File: config.mk
export PLATFORM = asap7
export DESIGN_NAME = instr_fetch
export DESIGN_NICKNAME = d
export VERILOG_FILES = /design/src/rtl/eclair_fetch_pkg.sv /design/src/rtl/fetch_timeout_timer.sv /design/src/rtl/instr_fetch.sv
export SDC_FILE = /design/constraint.sdc
export NUM_CORES = 1
export LEC_CHECK = 0
export ABC_AREA = 1
export CAP_MARGIN = 20
export CORE_ASPECT_RATIO = 0.5
export CORE_MARGIN = 1.5
export CORE_UTILIZATION = 50
export CORNER = WC
export CTS_CLUSTER_DIAMETER = 20
export DETAILED_ROUTE_END_ITERATION = 16
export DONT_BUFFER_PORTS = 1
export PLACE_DENSITY_LB_ADDON = 0.15
export RECOVER_POWER = 100
export SYNTH_ARGS = -nofsm -noshare
export SYNTH_HDL_FRONTEND = slang
export SYNTH_SLANG_ARGS = --single-unit
File: constraint.sdc
# times in ps, capacitances in fF
create_clock -name clk -period 940 [get_ports clk]
set_input_delay 141 -clock clk [delete_from_list [all_inputs] [get_ports clk]]
set_output_delay 141 -clock clk [all_outputs]
set_load 2 [all_outputs]
File: src/rtl/eclair_fetch_pkg.sv
// Shared types and constants for the instruction fetch unit.
package eclair_fetch_pkg;

    typedef enum logic [2:0] {
        IDLE,
        REQ,
        HOLD,
        JUMP,
        FAULT
    } fetch_state_t;

    localparam int TIMEOUT_LIMIT = 15;
    localparam int TIMER_WIDTH   = 4;

endpackage

File: src/rtl/fetch_timeout_timer.sv
// Counts consecutive enabled cycles; expired is high on the cycle that reaches TIMEOUT_LIMIT.
module fetch_timeout_timer
    import eclair_fetch_pkg::*;
(
    input  logic clk,
    input  logic reset,
    input  logic clear,
    input  logic enable,
    output logic expired
);

    localparam logic [TIMER_WIDTH-1:0] LAST = TIMER_WIDTH'(TIMEOUT_LIMIT - 1);

    logic [TIMER_WIDTH-1:0] count;

    always_ff @(posedge clk or posedge reset) begin
        if (reset) begin
            count <= '0;
        end else if (clear) begin
            count <= '0;
        end else if (enable && count != LAST) begin
            count <= count + 1'b1;
        end
    end

    // Combinational so the FSM can leave REQ at the end of the limiting cycle itself.
    assign expired = enable && (count == LAST);

endmodule

File: src/rtl/instr_fetch.sv
// Instruction fetch FSM with registered outputs and jump redirect.
// Optional memory timeout enabled by defining INSTR_FETCH_TIMEOUT_EN.
module instr_fetch
    import eclair_fetch_pkg::*;
#(
    parameter int ADDR_WIDTH = 8,
    parameter int DATA_WIDTH = 8
) (
    input  logic                  clk,
    input  logic                  reset,
    input  logic [ADDR_WIDTH-1:0] pc_in,
    output logic                  pc_ce,
    output logic                  pc_load,
    output logic [ADDR_WIDTH-1:0] pc_preset,
    output logic                  mem_req,
    output logic [ADDR_WIDTH-1:0] mem_addr,
    input  logic                  mem_ack,
    input  logic [DATA_WIDTH-1:0] mem_rdata,
    output logic [DATA_WIDTH-1:0] ir_out,
    output logic                  ir_valid,
    input  logic                  ir_ready,
    input  logic                  jump_req,
    input  logic [ADDR_WIDTH-1:0] jump_addr,
    output logic                  fetch_fault
);

    fetch_state_t state, next_state;

    logic                  nxt_pc_ce;
    logic                  nxt_pc_load;
    logic [ADDR_WIDTH-1:0] nxt_pc_preset;
    logic                  nxt_mem_req;
    logic [ADDR_WIDTH-1:0] nxt_mem_addr;
    logic [DATA_WIDTH-1:0] nxt_ir_out;
    logic                  nxt_ir_valid;
    logic                  ack_taken;
    logic                  timeout_expired;

    // An ack only counts once the registered request is actually on the bus.
    assign ack_taken = mem_req && mem_ack;

`ifdef INSTR_FETCH_TIMEOUT_EN
    logic timer_clear;
    logic timer_enable;
    logic fault_q;

    assign timer_clear  = (state != REQ);
    assign timer_enable = (state == REQ) && !jump_req && !ack_taken;

    fetch_timeout_timer u_timer (
        .clk     (clk),
        .reset   (reset),
        .clear   (timer_clear),
        .enable  (timer_enable),
        .expired (timeout_expired)
    );

    always_ff @(posedge clk or posedge reset) begin
        if (reset) begin
            fault_q <= 1'b0;
        end else begin
            fault_q <= (next_state == FAULT);
        end
    end

    assign fetch_fault = fault_q;
`else
    assign timeout_expired = 1'b0;
    assign fetch_fault     = 1'b0;
`endif

    always_ff @(posedge clk or posedge reset) begin
        if (reset) begin
            state     <= IDLE;
            pc_ce     <= 1'b0;
            pc_load   <= 1'b0;
            pc_preset <= '0;
            mem_req   <= 1'b0;
            mem_addr  <= '0;
            ir_out    <= '0;
            ir_valid  <= 1'b0;
        end else begin
            state     <= next_state;
            pc_ce     <= nxt_pc_ce;
            pc_load   <= nxt_pc_load;
            pc_preset <= nxt_pc_preset;
            mem_req   <= nxt_mem_req;
            mem_addr  <= nxt_mem_addr;
            ir_out    <= nxt_ir_out;
            ir_valid  <= nxt_ir_valid;
        end
    end

    // Next-state and next-output values; the request is raised one cycle after
    // entering REQ so pc_in has already absorbed the previous pc_ce pulse.
    always_comb begin
        next_state    = state;
        nxt_pc_ce     = 1'b0;
        nxt_pc_load   = 1'b0;
        nxt_pc_preset = pc_preset;
        nxt_mem_req   = 1'b0;
        nxt_mem_addr  = mem_addr;
        nxt_ir_out    = ir_out;
        nxt_ir_valid  = ir_valid;

        case (state)
            IDLE: begin
                next_state = REQ;
            end
            REQ: begin
                if (jump_req) begin
                    next_state    = JUMP;
                    nxt_pc_load   = 1'b1;
                    nxt_pc_preset = jump_addr;
                    nxt_ir_valid  = 1'b0;
                end else if (ack_taken) begin
                    next_state   = HOLD;
                    nxt_ir_out   = mem_rdata;
                    nxt_ir_valid = 1'b1;
                    nxt_pc_ce    = 1'b1;
                end else if (timeout_expired) begin
                    next_state = FAULT;
                end else begin
                    nxt_mem_req  = 1'b1;
                    nxt_mem_addr = pc_in;
                end
            end
            HOLD: begin
                if (jump_req) begin
                    next_state    = JUMP;
                    nxt_pc_load   = 1'b1;
                    nxt_pc_preset = jump_addr;
                    nxt_ir_valid  = 1'b0;
                end else if (ir_valid && ir_ready) begin
                    next_state   = REQ;
                    nxt_ir_valid = 1'b0;
                end
            end
            JUMP: begin
                next_state = REQ;
            end
            FAULT: begin
                next_state = FAULT;
            end
            default: begin
                next_state = IDLE;
            end
        endcase
    end

endmodule
==> results of run 1 <==
logic make-up after synthesis:
family,Yosys count,synth area share (%)
buffers and inverters,43,11.04
AND/OR/NAND/NOR,41,18.08
AO/OA/AOI/OAI,38,18.46
flip-flops,31,52.03
other,2,0.3873
final timing paths:
kind / to / start
worst min register to register: ir_out[5] / ir_out[5]
max in group asynchronous: ir_out[2] / reset
worst max register to register: ir_out[6] / mem_req
worst min-delay path: pc_preset[3] / jump_addr[3]
worst max-delay path: ir_out[6] / mem_req
min in group asynchronous: pc_ce / reset
synth_stat cells:
master       count  share of area [%]
NOR2x2           2                1.3
AO21x1           9                3.5
AND3x1           2               0.77
NAND3x2          1                1.3
BUFx6f           1               0.65
NOR2x1          14                5.4
DFFASRHQNx1     31                 52
BUFx2            1               0.32
INVx2            4                1.0
TIELOx1          1               0.19
BUFx3            1               0.39
AOI21x1          1               0.52
INVx1           32                6.2
TIEHIx1          1               0.19
BUFx4f           1               0.52
INVx4            2               0.77
BUFx12f          1                1.2
NAND2x2          2                1.3
AND2x4           1               0.65
OAI21x1         28                 14
NAND2x1         19                7.4
state kept, by name, indices dropped and copies added, names as in the netlist:
register,flops
mem_req,1
state,3
ir_out,8
ir_valid,1
pc_ce,1
pc_load,1
mem_addr,8
pc_preset,8
report_power, final:
group	switching (µW)	internal, µW
Sequential	8.73	50.1
Combinational	36.3	17.5
Clock	9.92	10.6
Total	55.0	78.2
through the flow:
step	setup slack, ps	std cells	hold WS (ps)	instance area (µm²)	power [µW]
floorplan	611.4	185	79.39	23.90	112.2
global placement	471.9	214	82.44	24.22	116.4
detailed placement	466.4	214	82.33	24.22	116.9
CTS	530.8	222	53.70	25.00	137.1
global route	473.5	222	49.14	24.65	139.4
finish	493.2	222	53.73	24.65	133.4
cells in the final DEF, fill, tap and decap left out:
cell / n
INVx2: 1
AO21x1: 9
NAND3x1: 1
OAI21x1: 28
BUFx8: 2
BUFx2: 6
TIELOx1: 1
AND3x1: 2
TIEHIx1: 31
NAND2x1: 19
NAND2x2: 2
NOR2x1: 16
AND2x4: 1
AOI21x1: 1
INVx1: 36
DFFASRHQNx1: 31
INVx4: 1
area by class of cell:
| class | instances | area, µm² | area share (%) |
|---|---|---|---|
| Tap cell | 34 | 0.9914 | 4.021 |
| Tie cell | 32 | 1.400 | 5.677 |
| Inverter | 38 | 1.720 | 6.978 |
| Sequential cell | 31 | 11.75 | 47.66 |
| Clock buffer | 8 | 0.7873 | 3.193 |
| Multi-Input combinational cell | 79 | 8.004 | 32.47 |
metal layers:
| metal | routed length [µm] | GRT usage [%] | share of wire [%] |
|---|---|---|---|
| M7 | 0 | 0 | 0 |
| M6 | 0 | 0 | 0 |
| M5 | 27 | 1.945 | 7.0 |
| M4 | 55 | 3.878 | 14 |
| M3 | 168 | 8.779 | 44 |
| M2 | 130 | 10.27 | 34 |
worst reg2reg max path: cells and delay by family, from the launching register on:
family | cells | stage delay (ps)
and+or+nand+nor | 4 | 214
buffers and inverters | 2 | 72
AOI/OAI and AO/OA | 1 | 20
DFF | 1 | 106
==> results.py, run 1 <==
metrics = {
    "status": {
        "status": "finished, violations left",
        "violations": "max-slew violations",
    },
    "worst_setup_path": {
        "startpoint_type": "flip-flop",
        "cp_top_family": "simple AND/OR/NAND/NOR gates",
        "criticalPathCategory": "reg -> reg",
        "path_buf_inv": 2,
        "worstPathMaxFanout": 18,
        "r2r_slack_ps": 493,
        "worstPathCellList": "INVx1, NAND2x2, INVx1, NAND2x2, NOR2x1, NAND2x1, OAI21x1",
        "r2r_cells": 7,
        "cp_slowest_stage_delay_ps": 131,
        "cp_slowest_cell": "NOR2x1",
        "worstPathRequired_ps": 977,
        "cp.arrival_ps": 484,
        "crit_cells": 7,
        "worstSetupEndpointType": "flip-flop",
    },
    "placed_design": {
        "hpwl_um": 302.8,
        "gp_congestion": 0.5076,
        "portBuffers": 0,
    },
    "cts": {
        "path_clk_slew_ps": 46,
        "cts_resized": 0,
        "ctsHoldBuffers": 0,
        "clkSinkCount": 31,
        "cts_tree": "done",
        "cts-buffers-inserted": 5,
        "cts_buffer_depth": 2,
        "cts_root_buffer": "BUFx2",
        "clock_latency_ps": 72,
        "cts-htree-levels": 2,
        "cts_setup_buffers": 0,
    },
    "logic_synthesis": {
        "ys_seq_elements": 31,
        "yosys.cell_types.count": 21,
        "syn_area_um2": 22.58,
        "synthesis.instances": 155,
        "ys_seq_area_share_pct": 52.03,
        "yosysWarningCount": 1,
        "avgSynthCellArea_um2": 0.1457,
    },
    "global_route": {
        "grt_first_pass_wirelength_um": 603,
        "grt_max_degree": 32,
        "grt.total_usage_pct": 5.003,
        "grt_remaining_overflow": 0,
        "grt_pass1_vias": 1235,
    },
    "routing": {
        "route.detailed.drc": 0,
        "dr.pass1.iters": 2,
        "post_drt_wl_per_cell_um": 1.725,
        "ant_nets": 0,
        "routed_via_density": 5.932,
        "route.vias.total": 1317,
        "drt-total-wl_um": 383,
        "drtIter0Drc": 54,
    },
    "power": {
        "ir_drop_mv": 1.457,
        "power.density_nw_per_um2": 5409,
        "leakagePower_uw": 0.1821,
    },
    "timing": {
        "slew_headroom_pct": -23.04,
        "slew_violations": 32,
        "min_period_ps": 446.8,
        "fin_crit_sh_pct": 47.53,
        "finalHoldViolations": 0,
        "clock_skew_ps": 5.714,
        "fmax_mhz": 2238,
        "rsz0062_at_grt": "false",
        "tns_ps": 0,
        "tightest_slew_ps": 393.7,
        "setup_violations": 0,
    },
    "floorplanning": {
        "die_h_um": 7.752,
        "rows": 17,
        "core_area_um2": 43.38,
        "die_width_um": 12.50,
        "boundaryPins": 58,
        "start_util_pct": 52.07,
        "dieArea_um2": 96.93,
    },
    "cells_and_area": {
        "final_util_pct": 56.84,
        "synthToLayoutAreaGrowth_pct": 9.169,
        "diodes": 0,
        "nFillCells": 240,
        "final_layout_size_suffix_gt1_share_pct": 6.915,
        "nets": 216,
    },
    "hold_path": {
        "hold-path-cell-count": 2,
        "hp-class": "in -> reg",
    },
    "flow_run": {
        "cap_violations": 0,
    },
}
No activity file was read; power rests on OpenSTA's default activity.
==> run 2, diff against run 1 <==
- clock period: 940 -> 420 ps (I/O delays scaled with it)
==> run 2 against run 1 <==
Effect of this change: the flow still finishes with violations (max-slew violations); core utilization rose by 6.7 points; hold slack worse by 44 ps; via count increased by 11%; first-iteration DRC count shrank 57%; non-clock buffer count increased by 33; fmax is 18% higher; clock power grew to 2.7 times the previous value; combinational power is 140% higher; worst setup slack got worse by 450 ps.
==> results.py, run 2 (synthesis gave the netlist of run 1 again) <==
metrics = {
    "timing": {
        "finalHoldViolations": 0,
        "tightest_slew_ps": 397.1,
        "setup_violations": 0,
        "setup_ws_ps": 40.47,
        "slew_headroom_pct": -24.10,
        "min_period_ps": 379.5,
        "fmax_mhz": 2635,
        "rsz0062_at_grt": "false",
        "fin_crit_sh_pct": 90.36,
        "tns_ps": 0,
        "slew_violations": 32,
        "clock_skew_ps": 6.480,
    },
    "floorplanning": {
        "die_h_um": 7.752,
        "core_area_um2": 43.38,
        "rows": 17,
        "die_width_um": 12.50,
        "start_util_pct": 52.07,
        "dieArea_um2": 96.93,
        "boundaryPins": 58,
    },
    "worst_setup_path": {
        "worstPathCellList": "INVx1, NAND3x2, NOR2x1, BUFx2, AOI21x1, OAI21x1",
        "criticalPathCategory": "reg -> reg",
        "reg2reg_from": "state[0]",
        "cp_slowest_stage_delay_ps": 111,
        "r2r_end": "ir_valid",
        "worstPathMaxFanout": 20,
        "crit_end": "ir_valid",
        "r2r_cells": 6,
        "r2r_slack_ps": 40,
        "cp.arrival_ps": 425,
        "worstSetupEndpointType": "flip-flop",
        "crit_path_start": "state[0]",
        "cp_slowest_cell": "DFFASRHQNx1",
        "worstPathRequired_ps": 466,
        "startpoint_type": "flip-flop",
    },
    "cts": {
        "ctsHoldBuffers": 24,
        "path_clk_slew_ps": 46,
        "cts_buffer_depth": 2,
        "cts-buffers-inserted": 5,
        "cts-htree-levels": 2,
        "cts_root_buffer": "BUFx2",
        "cts_resized": 0,
        "clock_latency_ps": 76,
        "cts_tree": "done",
        "clkSinkCount": 31,
        "cts_setup_buffers": 0,
    },
    "placed_design": {
        "pre_cts_ws_ps": 66.58,
        "gp_congestion": 0.5025,
        "portBuffers": 0,
        "hpwl_um": 305.1,
        "dp_cells": 215,
    },
    "cells_and_area": {
        "nets": 249,
        "final_util_pct": 63.56,
        "diodes": 0,
        "final_common_cell": "BUFx2",
        "final_cells": 255,
        "synthToLayoutAreaGrowth_pct": 22.08,
        "final_layout_size_suffix_gt1_share_pct": 23.53,
        "top_regs": "ir_out (8), mem_addr (8), pc_preset (8)",
        "most-common-layout-cells": "38 x BUFx2, 33 x INVx1, 31 x DFFASRHQNx1, 31 x TIEHIx1, 28 x OAI21x1",
    },
    "routing": {
        "routed_via_density": 5.753,
        "route.detailed.drc": 0,
        "drtIter0Drc": 23,
        "drt-total-wl_um": 410,
        "route.vias.total": 1467,
        "dr.pass1.iters": 3,
        "post_drt_wl_per_cell_um": 1.608,
        "ant_nets": 0,
    },
    "global_route": {
        "grt_remaining_overflow": 0,
        "grt.total_usage_pct": 5.387,
        "grt_first_pass_wirelength_um": 654,
        "grt_pass1_vias": 1482,
        "grt_max_degree": 32,
    },
    "power": {
        "finalPower_uw": 317.8,
        "power.density_nw_per_um2": 11530,
        "ir_drop_mv": 3.537,
        "leakagePower_uw": 0.2249,
    },
    "status": {
        "status": "finished, violations left",
        "violations": "max-slew violations",
    },
    "flow_run": {
        "cap_violations": 0,
    },
    "hold_path": {
        "hp-class": "in -> reg",
    },
}
## run 2: cell types whose count changed in the layout (fill, tap and decap cells not counted), sizes merged
cell / before / now
BUF: 8 / 41
## run 2: power breakdown
group / leakage (µW) / internal, µW / total (µW) / switching (µW)
Combinational: 0.135 / 43.7 / 129 / 84.9
Clock: 0.0174 / 32.8 / 55.9 / 23.1
Sequential: 0.0721 / 112 / 133 / 21.0
## run 2: layout make-up
cell class / count / area (µm²)
clock buffer: 8 / 0.9769
fill: 228 / 15.80
inverter: 38 / 1.793
multi-input combinational: 79 / 8.252
sequential: 31 / 11.75
tap: 34 / 0.9914
tie: 32 / 1.400
timing repair buffer: 33 / 2.406
## run 2: critical path: cells and delay by family (launching register included)
kind / cells / cell delay [ps]
AO/OA/AOI/OAI: 2 / 57
buffers and inverters: 2 / 124
flip-flops: 1 / 111
AND/OR/NAND/NOR: 2 / 56
## run 2: through the flow
| stage | area [µm²] | hold slack [ps] |
|---|---|---|
| 3_5_place_dp | 24.30 | 63.98 |
| 4_1_cts | 27.03 | 0.6019 |
| 5_1_grt | 27.57 | 1.701 |
| 3_3_place_gp | 24.30 | 63.47 |
| 2_1_floorplan | 23.90 | 62.89 |
| 6_report | 27.57 | 9.557 |
## run 2: per-layer routing
layer / up-vias / routed length [µm] / global-route usage (%)
M7: - / 0 / 0
M6: 0 / 0 / 0
M5: 0 / 29 / 2.653
M4: 39 / 53 / 3.420
M3: 88 / 185 / 10.30
M2: 783 / 141 / 10.27
M1: 557 / - / -
## run 2: worst min path at each step
| stage | to | slack, ps | cells after the start | startpoint |
|---|---|---|---|---|
| 6_report | mem_addr[6] | 10 | 2 | pc_in[6] |
| 4_1_cts | pc_preset[1] | 0.6 | 3 | jump_addr[1] |
| 3_5_place_dp | pc_preset[7] | 64 | 2 | jump_addr[7] |
| 2_1_floorplan | pc_preset[0] | 63 | 2 | jump_addr[0] |
| 5_1_grt | mem_addr[6] | 2 | 2 | pc_in[6] |
| 3_3_place_gp | pc_preset[3] | 63 | 2 | jump_addr[3] |
==> run 3, diff against run 2 <==
- PLACE_DENSITY: unset -> 0.73
- PLACE_DENSITY_LB_ADDON: 0.15 -> unset
- clock period: 420 -> 436 ps (I/O delays scaled with it)
==> run 3 against run 2 <==
Effect of this change: the run still ends with max-slew violations unresolved; first-iteration DRC count rose by 8.7%; clock skew grew 0.60 ps; sequential share of layout area increased by 1.5 points; die area did not move; via count down 4.0%; cell count fell by 3.1%; sequential power is 5% lower; critical path type unchanged; largest cell class unchanged.
==> results.py, run 3 (synthesis gave the netlist of run 1 again) <==
metrics = {
    "cells_and_area": {
        "nets": 241,
        "final_layout_size_suffix_gt1_share_pct": 20.19,
        "final_common_cell": "INVx1",
        "synthToLayoutAreaGrowth_pct": 17.82,
        "most-common-layout-cells": "33 x INVx1, 31 x BUFx2, 31 x DFFASRHQNx1, 31 x TIEHIx1, 28 x OAI21x1",
        "top_regs": "ir_out (8), mem_addr (8), pc_preset (8)",
        "multi_input_area_um2": 8.121,
        "diodes": 0,
        "fin_area_um2": 26.61,
        "layout.area.seq_um2": 11.75,
        "nFillCells": 227,
    },
    "cts": {
        "path_clk_slew_ps": 45,
        "clock_latency_ps": 76,
        "cts_buffer_depth": 2,
        "clkSinkCount": 31,
        "cts-htree-levels": 2,
        "cts_resized": 0,
        "cts_setup_buffers": 0,
        "cts_tree": "done",
        "cts_root_buffer": "BUFx2",
        "cts-buffers-inserted": 5,
    },
    "status": {
        "status": "finished, violations left",
        "violations": "max-slew violations",
    },
    "placed_design": {
        "gp_congestion": 0.4945,
        "portBuffers": 0,
        "pre_cts_ws_ps": 84.67,
        "hpwl_um": 308.5,
        "placedInstanceArea_um2": 24.30,
    },
    "routing": {
        "ant_nets": 0,
        "route.detailed.drc": 0,
        "dr.pass1.iters": 2,
        "drtIter0Drc": 25,
        "post_drt_wl_per_cell_um": 1.652,
        "route.vias.total": 1409,
        "routed_via_density": 5.704,
        "drt-total-wl_um": 408,
    },
    "floorplanning": {
        "die_h_um": 7.752,
        "rows": 17,
        "boundaryPins": 58,
        "core_area_um2": 43.38,
        "dieArea_um2": 96.93,
        "die_width_um": 12.50,
        "start_util_pct": 52.07,
    },
    "power": {
        "power.density_nw_per_um2": 10970,
        "ir_drop_mv": 3.614,
        "leakagePower_uw": 0.2102,
    },
    "worst_setup_path": {
        "startpoint_type": "flip-flop",
        "reg2reg_from": "state[1]",
        "crit_path_start": "state[1]",
        "cp_slowest_cell": "DFFASRHQNx1",
        "r2r_end": "mem_addr[4]",
        "r2r_slack_ps": 44,
        "cp.arrival_ps": 441,
        "path_buf_inv": 1,
        "r2r_cells": 5,
        "cp_slowest_stage_delay_ps": 122,
        "worstPathCellList": "NAND3x1, NOR2x1, BUFx2, NOR2x1, AO21x1",
        "worstPathMaxFanout": 20,
        "criticalPathCategory": "reg -> reg",
        "worst_path_most_repeated_cell": "NOR2x1",
        "crit_end": "mem_addr[4]",
        "worstPathRequired_ps": 485,
        "cp_top_family": "simple AND/OR/NAND/NOR gates",
        "crit_cells": 5,
        "worstSetupEndpointType": "flip-flop",
    },
    "timing": {
        "tns_ps": 0,
        "fin_crit_sh_pct": 89.90,
        "finalHoldViolations": 0,
        "clock_skew_ps": 7.083,
        "whs_ps": 6.378,
        "tightest_slew_ps": 399.4,
        "setup_ws_ps": 44.03,
        "setup_violations": 0,
        "slew_headroom_pct": -24.80,
        "min_period_ps": 392.0,
        "rsz0062_at_grt": "false",
        "slew_violations": 32,
        "fmax_mhz": 2551,
    },
    "global_route": {
        "grt.total_usage_pct": 5.453,
        "grt_max_degree": 32,
        "grt_first_pass_wirelength_um": 656,
        "grt_remaining_overflow": 0,
        "grt_pass1_vias": 1388,
    },
    "hold_path": {
        "hold-path-cell-count": 3,
        "hp-class": "in -> reg",
    },
    "flow_run": {
        "cap_violations": 0,
    },
}
run 3: worst min path at each step:
| stage | startpoint | to |
|---|---|---|
| after floorplan | jump_addr[0] | pc_preset[0] |
| after global placement | jump_addr[2] | pc_preset[2] |
| after detailed placement | jump_addr[3] | pc_preset[3] |
| after CTS | reset | mem_addr[6] |
| after global routing | jump_addr[3] | pc_preset[3] |
| final | jump_addr[3] | pc_preset[3] |
run 3: final cells by class:
cell class              instances  share of cell area, %
clock inverters                 1                 0.3288
flip-flops and latches         31                  44.16
repair buffers                 25                  6.849
inverters                      38                  6.740
well taps                      34                  3.726
tie cells                      32                  5.260
clock buffers                   7                  2.411
multi-input cells              79                  30.52
run 3: repair_timing:
item | in CTS | in global routing
endpoints found under the setup margin | 0 | 0
hold buffers | 24 | 0
hold endpoints to repair | 24 | 0
run 3: layer usage:
| metal | track usage (%) | wire length (µm) | up-vias | part of all wire [%] |
|---|---|---|---|---|
| M2 | 9.958 | 135 | 743 | 33 |
| M5 | 3.802 | 43 | 0 | 11 |
| M6 | 0 | 0 | 0 | 0 |
| M4 | 2.919 | 44 | 41 | 11 |
| M3 | 10.40 | 185 | 83 | 45 |
| M1 | - | - | 542 | - |
| M7 | 0 | 0 | - | 0 |
run 3: power by group:
group          switching, µW  total, µW  internal (µW)
clock network           22.8       42.1           19.3
registers               19.4        127            108
logic                   81.7        122           40.7
run 3: per-stage QoR:
stage	power, µW	instances	utilization [%]
after floorplan	241.8	185	-
final	292.0	247	61.34
after detailed placement	253.1	215	56.03
after global placement	250.5	215	56.03
after CTS	297.7	247	61.75
after global routing	305.3	247	61.34
run 3: tightest hold or removal path: cells and delay by family:
kind	cells	cell delay [ps]
buffers and inverters	1	24
AND/OR/NAND/NOR	1	11
AO/OA/AOI/OAI	1	10
